File: config.mk
export PLATFORM = ihp-sg13g2
export DESIGN_NAME = countdown_timer
export DESIGN_NICKNAME = d
export VERILOG_FILES = /design/src/rtl/countdown_timer.sv
export SDC_FILE = /design/constraint.sdc
export NUM_CORES = 1
export LEC_CHECK = 0
export BUFFER_PORTS_ARGS = -buffer_cell sg13g2_buf_4
export CORE_AREA = 20 20 83 86
export CTS_CLUSTER_SIZE = 6
export DETAILED_ROUTE_END_ITERATION = 10
export DIE_AREA = 0 0 103 106
export PLACE_DENSITY = 0.63
export SETUP_SLACK_MARGIN = 0.2
export SKIP_CTS_REPAIR_TIMING = 1
export SLEW_MARGIN = 15
export SYNTH_ARGS = -nofsm -noshare
export SYNTH_HDL_FRONTEND = slang
export SYNTH_SLANG_ARGS = --single-unit
File: constraint.sdc
create_clock -name clk -period 1.9 [get_ports clk]
set_input_delay 0.38 -clock clk [delete_from_list [all_inputs] [get_ports clk]]
set_output_delay 0.38 -clock clk [all_outputs]
set_load 0.02 [all_outputs]
File: src/rtl/countdown_timer.sv
// countdown_timer: loadable tick-driven down-counter with a one-cycle Done pulse at zero.
// Define COUNTDOWN_AUTO_RELOAD_EN for periodic mode (DONE reloads the last start value).
module countdown_timer #(
    parameter int WIDTH = 8
) (
    input  logic             clk,
    input  logic             rst,
    input  logic             Load_Valid,
    output logic             Load_Ready,
    input  logic [WIDTH-1:0] Load_Value,
    input  logic             Tick,
    input  logic             Abort,
    output logic [WIDTH-1:0] Count,
    output logic             Busy,
    output logic             Done
);
    typedef enum logic [1:0] {IDLE, COUNT, DONE} state_t;
    state_t state, state_nx;
    logic [WIDTH-1:0] count_nx, dec;
    logic load;
`ifdef COUNTDOWN_AUTO_RELOAD_EN
    logic [WIDTH-1:0] reload, reload_nx;
    assign reload_nx = load ? Load_Value : reload;
`endif
    assign dec        = Count - WIDTH'(1);
    assign Load_Ready = state == IDLE;
    assign Busy       = state != IDLE;
    assign Done       = state == DONE;
    assign load       = Load_Valid && Load_Ready;
    always_comb begin
        state_nx = state;
        count_nx = Count;
        case (state)
            IDLE: begin
                if (load) begin
                    state_nx = Load_Value != '0 ? COUNT : DONE;
                    count_nx = Load_Value;
                end
            end
            COUNT: begin
                if (Abort) begin
                    state_nx = IDLE;
                    count_nx = '0;
                end else if (Tick) begin
                    state_nx = Count == WIDTH'(1) ? DONE : COUNT;
                    count_nx = dec;
                end
            end
            DONE: begin
                state_nx = IDLE;
                count_nx = '0;
`ifdef COUNTDOWN_AUTO_RELOAD_EN
                // a zero reload would pulse Done forever, so it falls back to idle
                if (!Abort && reload != '0) begin
                    state_nx = COUNT;
                    count_nx = reload;
                end
`endif
            end
            default: begin
                state_nx = IDLE;
                count_nx = '0;
            end
        endcase
    end
    always_ff @(posedge clk) begin
        if (rst) begin
            state <= IDLE;
            Count <= '0;
`ifdef COUNTDOWN_AUTO_RELOAD_EN
            reload <= '0;
`endif
        end else begin
            state <= state_nx;
            Count <= count_nx;
`ifdef COUNTDOWN_AUTO_RELOAD_EN
            reload <= reload_nx;
`endif
        end
    end
endmodule

Word level (Yosys, flattened, before mapping)
Index checks and enable logic that the tools add are counted.
W data, S select, Z words.
{ "op_classes": {"reduce_logical": 5, "n_mux": 10, "addsub": 1, "n_eq_ne": 5} }
{ "op_table": {"columns": ["op", "count"], "rows": [
  ["$mux W8", 3],
  ["$pmux W8 S2", 1],
  ["$mux W2", 5],
  ["$eq A8 B1 Y1 const B", 1],
  ["$reduce_bool A8 Y1", 1],
  ["$sub A8 B1 Y8 const B", 1],
  ["$pmux W2 S2", 1],
  ["$ne A3 B3 Y1 const B", 1],
  ["$eq A2 B1 Y1 const B", 1],
  ["$eq A2 B2 Y1 const B", 1],
  ["$logic_not A2 Y1", 1],
  ["$ne A2 B1 Y1 const B", 1],
  ["$reduce_and A2 Y1", 1],
  ["$reduce_bool A2 Y1", 1],
  ["$logic_and A1 B1 Y1", 1]
]} }
{ "word_totals": {"elab_cells": 23, "register_bits": 10, "out_inout_bits": 11} }

Longest topological paths before layout
Gate-level depths: netlist of run 1.
{ "depth": {"word_depth": 5, "depth_mapped": 6, "depth_no_buf": 5} }

Worst setup path after synthesis of run 1
Ideal clock, no wire load.
{ "synth_path": {"kind": "input-to-reg", "start": "input port Abort", "end": "register Count[7]", "n_path_buf": 2, "path_slack_ns": 0.849, "t_arrival_ns": 0.913, "required_ns": 1.762, "cell_stages": 6, "path_cell_list": "buf_8 -> nor2_1 -> a21o_1 -> buf_8 -> nor3_1 -> a221oi_1"} }
{ "synth_between": {"elab_chain_len": 2} }
{ "synth_lines": {"columns": ["item", "line_no", "text"], "rows": [
  ["start: declaration", "12", "input logic Abort,"],
  ["$mux W8 / $ne A3 B3 Y1 (equally long branches)", null, null],
  ["$pmux W8 S2 / $reduce_and A2 Y1 (equally long branches)", null, null],
  ["end signal: assignment", "75", "Count <= count_nx;"],
  ["end: declaration", "13", "output logic [WIDTH-1:0] Count,"]
]} }
Parallel ways exist; a longest one is shown, timed or not.
A chain may end at the register's enable or synchronous reset.

Worst setup path in the final report of run 1
{ "layout_path": {"start": "register state[1]", "end": "output port Load_Ready"} }
{ "layout_between": {"elab_chain_len": 1} }
{ "layout_lines": {"columns": ["item", "line_no", "text"], "rows": [
  ["start: declaration", "18", "state_t state, state_nx;"],
  ["start signal: assignment", "74", "state <= state_nx;"],
  ["$logic_not A2 Y1", "26", "assign Load_Ready = state == IDLE;"],
  ["end: declaration", "9", "output logic Load_Ready,"]
]} }
Every way passes these cells.

==> results of run 1 <==
cells in the final DEF (no fill, tap or decap), drive strengths merged:
cell type  Yosys  routed
nor3           9       9
tiehi          1      10
a221oi         4       4
or4            1       1
inv            4       4
nand2          2       2
a22oi          2       2
a21o           1       1
nand3          1       1
nor2b          4       4
nor4           7       7
nor2           6       6
dfrbpq        10      10
buf            5      32
or2            2       2
nand2b         6       6
and2           5       5
a21oi          7       7
o21ai         14      14
or3            2       2
stage by stage:
step | hold WS, ns | power (W) | setup WS [ns]
floorplan | 0.346 | 0.000413 | 0.849
global placement | 0.310 | 0.000465 | 0.700
detailed placement | 0.324 | 0.000465 | 0.666
CTS | 0.340 | 0.000539 | 0.711
global route | 0.360 | 0.000565 | 0.623
finish | 0.333 | 0.000537 | 0.697
how the worst max path moves through the flow:
stage | start | end | slack, ns | cells after the start
2_1_floorplan | Abort | Count[7]$_SDFFE_PP0P_ | 0.85 | 6
3_3_place_gp | Abort | Count[7]$_SDFFE_PP0P_ | 0.70 | 6
3_5_place_dp | Abort | Count[7]$_SDFFE_PP0P_ | 0.67 | 6
4_1_cts | state[1]$_SDFFE_PP0P_ | Load_Ready | 0.71 | 3
5_1_grt | state[1]$_SDFFE_PP0P_ | Load_Ready | 0.62 | 3
6_report | state[1]$_SDFFE_PP0P_ | Load_Ready | 0.70 | 3
cell type report:
type                    count  area, um^2
flip-flops and latches     10         490
clock buffers               3        27.2
inverters                   4        21.8
tie cells                  10        72.6
repair buffers             29         377
multi-input cells          73         720
fillers                   246        2060
layer usage:
metal	vias up	track usage
Metal4	0	0
Metal1	408	-
Metal2	340	0.101
Metal3	21	0.0655
Metal5	-	0
power groups by stage:
| stage | Combinational [W] | Sequential [W] | Clock, W |
|---|---|---|---|
| 4_1_cts | 0.000143 | 0.000318 | 0.0000781 |
| 6_report | 0.000144 | 0.000317 | 0.0000755 |
| 3_3_place_gp | 0.000142 | 0.000323 | 0 |
| 3_5_place_dp | 0.000142 | 0.000323 | 0 |
| 2_1_floorplan | 0.0000828 | 0.000330 | 0 |
| 5_1_grt | 0.000157 | 0.000319 | 0.0000891 |
cells by family (layout without fill, tap and decap cells):
kind of cell    Yosys count  count (layout)
compound gates           28              28
buf+inv                   9              36
other cells               1              10
flops                    10              10
simple gates             45              45
state kept, by name, summed over array words and instances, names as in the netlist:
name,cells
Count,8
state,2
tightest hold or removal path: cells and delay by family, from the launching register on:
kind / cells / cell delay (ns)
flip-flops: 1 / 0.20
AND/OR/NAND/NOR: 1 / 0.05
AO/OA/AOI/OAI: 1 / 0.05
==> impl_metrics.toml, run 1 <==
[status]
status = "finished clean"

[worst_setup_path]
timing.critical_path.slowest_stage_cell = "sg13g2_dfrbpq_1"
worstRegToRegCells = 6
worstPathBufferInverterCount = 2
critical_path.reg2reg.startpoint = "state[1]$_SDFFE_PP0P_"
worst_ep_required_time_ns = 1.52
worst_r2r_endpoint = "Count[7]$_SDFFE_PP0P_"
worst-setup-path-type = "reg -> out"
endpoint_class_of_the_critical_path = "primary output"
crit_chain = "or2_1 > inv_1 > buf_4"
critPathTopFamily = "buffers and inverters"
slowest_delay_ns = 0.22
worstSetupStartpointType = "flop"
reg2reg_setup_slack_ns = 0.75
cp.arrival_ns = 0.82
crit_path_max_fanout = 7

[synthesis]
synth.avg_cell_area_um2 = 14.2
synth-compound-area-share = 0.215
netlist_instances = 93
synth-simple-area-share = 0.332
yosys-top-cells-count = "sg13g2_o21ai_1 (14), sg13g2_dfrbpq_1 (10), sg13g2_nor3_1 (9)"
yosysSeqAreaShare = 0.372
yosys_warnings = 1
yosys.cell_count.top_type = "sg13g2_o21ai_1"
syn-cell-area_mm2 = 0.00132
synth.area.top_cells = "sg13g2_dfrbpq_1 (37%), sg13g2_o21ai_1 (9.6%), sg13g2_nor3_1 (6.2%)"
netlist-cell-type-count = 27
synth.mux.area_fraction = 0
synth_seq_cells = 10
yosys_most_used_dff = "sg13g2_dfrbpq_1"
synthDominantAreaCellType = "sg13g2_dfrbpq_1"
synth_comb_area_leader = "simple AND/OR/NAND/NOR gates"
synth-xor-area-share = 0
synth_largest_type_area_fraction = 0.372

[die]
rows = 16
num_io_pins = 24
number_of_well_taps = 0
design.die.area_mm2 = 0.0109
floorplan.die.width_um = 103
design.core.area_mm2 = 0.00377
initial_utilization = 0.349
die_y_um = 106

[route]
metal3WireLength_mm = 1.44
drt-metal2-wl_mm = 1.50
detailedRoute.firstPassIterationCount = 4
wl_per_cell_um = 23.4
detail_route_antenna_nets = 0
wl_metal4_um = 77
wirelength_mm = 3.01
vias_per_cell = 5.96
drt_first_iter_violations = 86
route.vias.total = 769
drc_errors = 0
dr.max_layer_used = "Metal4"

[power_and_ir_drop]
power.switching_w = 0.000133
pwr_density_cell_mw_per_mm2 = 314
intPower_w = 0.000404
combinationalPowerShare = 0.268
share_seq_of_total_power = 0.592
vdd.ir_drop.worst_mv = 2.76
switching_share = 0.247
p_leak_nw = 136
share_clk_of_total_power = 0.141

[final_layout]
antenna_cells_inserted = 0
nets = 144
layout.cell_area.non_filler_mm2 = 0.00171
area.growth.synth_to_final_pct = 29.8
final_layout_size_suffix_gt1_frac = 0.233
layout.cells.non_filler = 129
utilization = 0.453

[place]
place_inst = 126
detailed_place.area_mm2 = 0.00168
gp_congestion = 0.522
dpl.hpwl_mm = 2.48
buffer_ports.inserted = 23

[clock_network]
clk_latency_ns = 0.16
max-clock-path-buffers = 2
clk_pin_slew_worst_paths_ns = 0.07
clock_sink_count = 10
tritoncts.num_buffers = 3
cts-htree-levels = 1
tritoncts = "built"
clock_tree.root_cell = "sg13g2_buf_2"

[timing]
rsz_0062_raised_after_global_routing = "no"
timing.final.hold_violations = 0
fin_tns_setup_ns = 0
skew_ns = 0.0136
setup_violations = 0
headroom_to_the_max_slew_limit = 0.914
clock.fmax_mhz = 832
period_utilisation_layout = 0.633
final-max-slew-violation-count = 0
drv_fanout = 0
finalCriticalPeriod_ns = 1.20
worst_pin_slew_ns = 0.216

[grt]
pin_count_of_the_biggest_net_entering_global_routing = 9
first_global_vias = 786
first_pass_grt_wire_length_mm = 4.80
groute.usage.overall = 0.0403
global_route.overflow_total = 0
antenna_found_initial = 0

[worst_hold_path]
hold_path_depth = 2
hold_end = "Count[5]$_SDFFE_PP0P_"
min-delay-start = "Count[5]$_SDFFE_PP0P_"
hold_path_class = "reg -> reg"

[run]
max-cap-violations = 0
Note: power is estimated with default switching activity, not from simulation.
==> run 2, diff against run 1 <==
PLACE_DENSITY = 0.65   (was 0.63)
clock period = 1.04 ns   (was 1.9 ns; I/O delays follow)
==> run 2 against run 1 <==
Clock skew shrank 0.013 ns. Combinational power grew 140%. Via count grew 12%. Clock-buffer cell count grew 1. Flip-flop and latch count is the same. Power grew 100%. Critical path depth grew 1. Die area is the same. Clock power grew 110%. Global-route usage grew 0.19 points. Setup slack lost 0.60 ns. Largest cell class unchanged.
==> impl_metrics.toml, run 2 (same netlist as run 1, synthesis figures left out) <==
[grt]
antenna_found_initial = 0
groute.usage.overall = 0.0422
first_global_vias = 766
first_pass_grt_wire_length_mm = 4.95
global_route.overflow_total = 0
pin_count_of_the_biggest_net_entering_global_routing = 9

[final_layout]
layout.cell_area.non_filler_mm2 = 0.00198
antenna_cells_inserted = 0
largest-register = "Count"
layout_common_cells = "sg13g2_buf_4 (23), sg13g2_buf_1 (18), sg13g2_o21ai_1 (14), sg13g2_tiehi (10), sg13g2_buf_2 (8)"
area.growth.synth_to_final_pct = 50.4
top_regs = "Count x8, state x2"
nets = 162
final_layout_size_suffix_gt1_frac = 0.378
most_frequent_standard_cell_in_the_layout_excluding_fill_and_tap_cells = "sg13g2_buf_4"
largest_register_ffs = 8

[worst_setup_path]
worstRegToRegCells = 4
worstSetupStartpointType = "flop"
crit_path_max_fanout = 3
worst-setup-path-type = "reg -> reg"
worst_r2r_endpoint = "Count[7]$_SDFFE_PP0P_"
worst_ep_required_time_ns = 1.07
critical_path.reg2reg.startpoint = "Count[6]$_SDFFE_PP0P_"
endpoint_class_of_the_critical_path = "flop"
cp.arrival_ns = 0.97
reg2reg_setup_slack_ns = 0.09

[clock_network]
tritoncts = "built"
tritoncts.num_buffers = 3
clock_sink_count = 10
clk_latency_ns = 0.16
clock_tree.root_cell = "sg13g2_buf_2"
cts-htree-levels = 1
clk_pin_slew_worst_paths_ns = 0.06
max-clock-path-buffers = 2

[die]
num_io_pins = 24
die_y_um = 106
number_of_well_taps = 0
design.die.area_mm2 = 0.0109
initial_utilization = 0.349
floorplan.die.width_um = 103
rows = 16
design.core.area_mm2 = 0.00377

[route]
route.vias.total = 861
wirelength_mm = 3.53
drt_first_iter_violations = 63
detailedRoute.firstPassIterationCount = 4
detail_route_antenna_nets = 0
vias_per_cell = 5.82
drc_errors = 0
wl_per_cell_um = 23.8

[timing]
skew_ns = 0.000399
fin_worst_hold_slack_ns = 0.197
final-max-slew-violation-count = 0
period_utilisation_layout = 0.909
headroom_to_the_max_slew_limit = 0.899
finalCriticalPeriod_ns = 0.946
rsz_0062_raised_after_global_routing = "yes"
clock.fmax_mhz = 1060
worst_pin_slew_ns = 0.253
setup_violations = 0
timing.final.hold_violations = 0
drv_fanout = 0

[place]
detailed_place.area_mm2 = 0.00173
dpl.hpwl_mm = 2.67
gp_congestion = 0.527
buffer_ports.inserted = 23

[power_and_ir_drop]
vdd.ir_drop.worst_mv = 3.29
pwr_density_cell_mw_per_mm2 = 544
p_leak_nw = 122

[worst_hold_path]
hold_end = "Count[1]$_SDFFE_PP0P_"
min-delay-start = "rst"
hold_path_depth = 2
hold_path_class = "in -> reg"

[status]
status = "finished clean"

[run]
max-cap-violations = 0
==> run 2: cell count changes in the layout (fill, tap and decap cells not counted), moves of 2 or more <==
cell             previous run  this run
sg13g2_dfrbpq_1            10         4
sg13g2_buf_2                3         8
sg13g2_nor4_2               1         4
sg13g2_dfrbpq_2             0         6
sg13g2_buf_8                0         2
sg13g2_nor3_2               0         3
sg13g2_buf_1                6        18
sg13g2_nor3_1               9         6
sg13g2_nor4_1               6         3
==> run 2: routing by layer <==
layer	share of wire	routed length, um	vias to the layer above	GRT usage
Metal1	-	-	446	-
Metal2	0.49	1720	375	0.108
Metal3	0.45	1570	40	0.0671
Metal4	0.067	236	0	0
Metal5	0	0	-	0
==> run 2: worst max-delay path, cell delays in order, from the launching register on <==
cell and delay (ns):
sg13g2_dfrbpq_2 0.20, sg13g2_or4_1 0.22, sg13g2_nor4_2 0.16, sg13g2_o21ai_1 0.09, sg13g2_a221oi_1 0.14
==> run 2: worst max path at each step <==
stage,from,to,depth (start not counted)
after floorplan,Count[0]$_SDFFE_PP0P_,Count[7]$_SDFFE_PP0P_,4
after global placement,state[1]$_SDFFE_PP0P_,Count[7]$_SDFFE_PP0P_,4
after detailed placement,state[1]$_SDFFE_PP0P_,Count[1]$_SDFFE_PP0P_,5
after CTS,state[1]$_SDFFE_PP0P_,Count[1]$_SDFFE_PP0P_,5
after global routing,state[1]$_SDFFE_PP0P_,Count[2]$_SDFFE_PP0P_,5
final,Count[6]$_SDFFE_PP0P_,Count[7]$_SDFFE_PP0P_,4
==> run 2: final cells by class <==
| class | count | area [um^2] |
|---|---|---|
| tie cells | 10 | 72.6 |
| flip-flops and latches | 10 | 501 |
| inverters | 4 | 27.2 |
| fillers | 230 | 1790 |
| multi-input cells | 73 | 797 |
| repair buffers | 47 | 550 |
| clock buffers | 4 | 34.5 |
==> run 2: stage by stage <==
step                setup slack, ns   util  TNS [ns]  std cells  power (W)
global placement             0.0622  0.459         0        131   0.000862
global route                 0.0416  0.525         0        148    0.00113
floorplan                     0.112      -         0        102   0.000763
detailed placement          0.00720  0.459         0        131   0.000865
finish                       0.0942  0.525         0        148    0.00108
CTS                         -0.0247  0.468   -0.0247        135    0.00102
==> run 2: where the power goes <==
group	internal (W)	switching (W)
sequential	0.000562	0.0000169
combinational	0.000166	0.000175
clock	0.0000683	0.0000886
==> run 3, diff against run 2 <==
SETUP_SLACK_MARGIN = not set   (was 0.2)
==> run 3 against run 2 <==
Power down 4.7%. Flip-flop and latch count unchanged. Critical path depth up 2. Non-clock buffer count down 6. Combinational power down 8.5%. Global-route usage down 0.11 points. Via count down 6.3%. Clock power down 10%. Final cell count down 4.7%. Largest cell class unchanged.
==> impl_metrics.toml, run 3 (same netlist as run 1, synthesis figures left out) <==
[power_and_ir_drop]
intPower_w = 0.000766
p_leak_nw = 129
share_clk_of_total_power = 0.137
share_seq_of_total_power = 0.559
combinationalPowerShare = 0.304
pwr_density_cell_mw_per_mm2 = 556
power.switching_w = 0.000261
design_power_total_w = 0.00103
vdd.ir_drop.worst_mv = 4.51
switching_share = 0.254

[route]
route.vias.total = 807
drc_errors = 0
vias_per_cell = 5.72
drt_first_iter_violations = 76
detail_route_antenna_nets = 0
detailedRoute.firstPassIterationCount = 4
wirelength_mm = 3.26
wl_per_cell_um = 23.1

[place]
gp_congestion = 0.564
dpl.hpwl_mm = 2.57
place_inst = 131
detailed_place.area_mm2 = 0.00174
buffer_ports.inserted = 23

[clock_network]
clock_tree.root_cell = "sg13g2_buf_2"
cts-htree-levels = 1
tritoncts = "built"
tritoncts.num_buffers = 3
clk_latency_ns = 0.16
clock_sink_count = 10
clk_pin_slew_worst_paths_ns = 0.06
max-clock-path-buffers = 2

[worst_setup_path]
cp.arrival_ns = 1.01
worst_ep_required_time_ns = 1.06
worstRegToRegCells = 6
worst_r2r_endpoint = "Count[7]$_SDFFE_PP0P_"
worst-setup-path-type = "reg -> reg"
critical_path.reg2reg.startpoint = "state[0]$_SDFFE_PP0P_"
reg2reg_setup_slack_ns = 0.05
crit_path_max_fanout = 4
worstSetupStartpointType = "flop"
endpoint_class_of_the_critical_path = "flop"

[final_layout]
nets = 156
layout.cells.non_filler = 141
layout_common_cells = "sg13g2_buf_4 (22), sg13g2_buf_1 (16), sg13g2_o21ai_1 (14), sg13g2_tiehi (10), sg13g2_nor3_1 (9)"
largest_register_ffs = 8
top_regs = "Count x8, state x2"
layout.cell_area.non_filler_mm2 = 0.00185
antenna_cells_inserted = 0
filler_cell_count = 239
most_frequent_standard_cell_in_the_layout_excluding_fill_and_tap_cells = "sg13g2_buf_4"
area.growth.synth_to_final_pct = 40.2
final_layout_size_suffix_gt1_frac = 0.270
largest-register = "Count"

[timing]
clock.fmax_mhz = 1010
timing.final.hold_violations = 0
headroom_to_the_max_slew_limit = 0.908
period_utilisation_layout = 0.953
fin_worst_hold_slack_ns = 0.198
final-max-slew-violation-count = 0
finalCriticalPeriod_ns = 0.991
skew_ns = 0.00193
worst_pin_slew_ns = 0.232
setup_violations = 0
drv_fanout = 0
fin_tns_setup_ns = 0

[die]
initial_utilization = 0.349
num_io_pins = 24
floorplan.die.width_um = 103
rows = 16
number_of_well_taps = 0
design.core.area_mm2 = 0.00377
die_y_um = 106
design.die.area_mm2 = 0.0109

[grt]
antenna_found_initial = 0
first_pass_grt_wire_length_mm = 4.98
first_global_vias = 784
groute.usage.overall = 0.0411
global_route.overflow_total = 0
pin_count_of_the_biggest_net_entering_global_routing = 9

[worst_hold_path]
hold_path_class = "in -> reg"
hold_path_depth = 2
hold_end = "Count[1]$_SDFFE_PP0P_"
min-delay-start = "rst"

[run]
max-cap-violations = 0

[status]
status = "finished clean"
-- run 3: cell types whose count changed in the layout (fill, tap and decap cells not counted), sizes merged --
cell	previous run	this run
buf	51	44
-- run 3: area by class of cell --
type / instances / area [um^2] / share of cell area
tie: 10 / 72.6 / 0.0393
multi-input combinational: 73 / 737 / 0.399
timing repair buffer: 41 / 492 / 0.266
sequential: 10 / 495 / 0.268
clock buffer: 3 / 27.2 / 0.0147
inverter: 4 / 23.6 / 0.0128
-- run 3: worst max-delay path, cell delays in order, from the launching register on --
cell,delay (ns)
sg13g2_dfrbpq_2,0.21
sg13g2_buf_1,0.08
sg13g2_nor3_1,0.14
sg13g2_a21o_1,0.16
sg13g2_buf_1,0.09
sg13g2_nor3_1,0.04
sg13g2_a221oi_1,0.14
-- run 3: stage by stage --
stage | utilization | setup WS [ns]
after global placement | 0.460 | 0.0833
after floorplan | - | 0.0652
final | 0.489 | 0.0492
after global routing | 0.489 | -0.0212
after CTS | 0.467 | -0.0115
after detailed placement | 0.460 | 0.0605
-- run 3: routing by layer --
metal	global-route usage	routed length, um	part of all wire
Metal5	0	0	0
Metal4	0	62	0.019
Metal3	0.0648	1470	0.45
Metal2	0.106	1730	0.53
-- run 3: worst max path at each step --
stage	end	cells past startpoint	from
global placement	state[0]$_SDFFE_PP0P_	4	Count[6]$_SDFFE_PP0P_
CTS	Load_Ready	4	state[1]$_SDFFE_PP0P_
detailed placement	Count[1]$_SDFFE_PP0P_	6	Abort
floorplan	Count[7]$_SDFFE_PP0P_	4	Count[0]$_SDFFE_PP0P_
global route	Count[4]$_SDFFE_PP0P_	6	state[0]$_SDFFE_PP0P_
finish	Count[7]$_SDFFE_PP0P_	6	state[0]$_SDFFE_PP0P_
-- run 3: power by group through the flow --
stage	clock (W)	combinational, W	sequential (W)
detailed placement	0	0.000284	0.000581
floorplan	0	0.000151	0.000603
global route	0.000165	0.000338	0.000574
global placement	0	0.000283	0.000580
CTS	0.000150	0.000285	0.000571
finish	0.000141	0.000312	0.000574
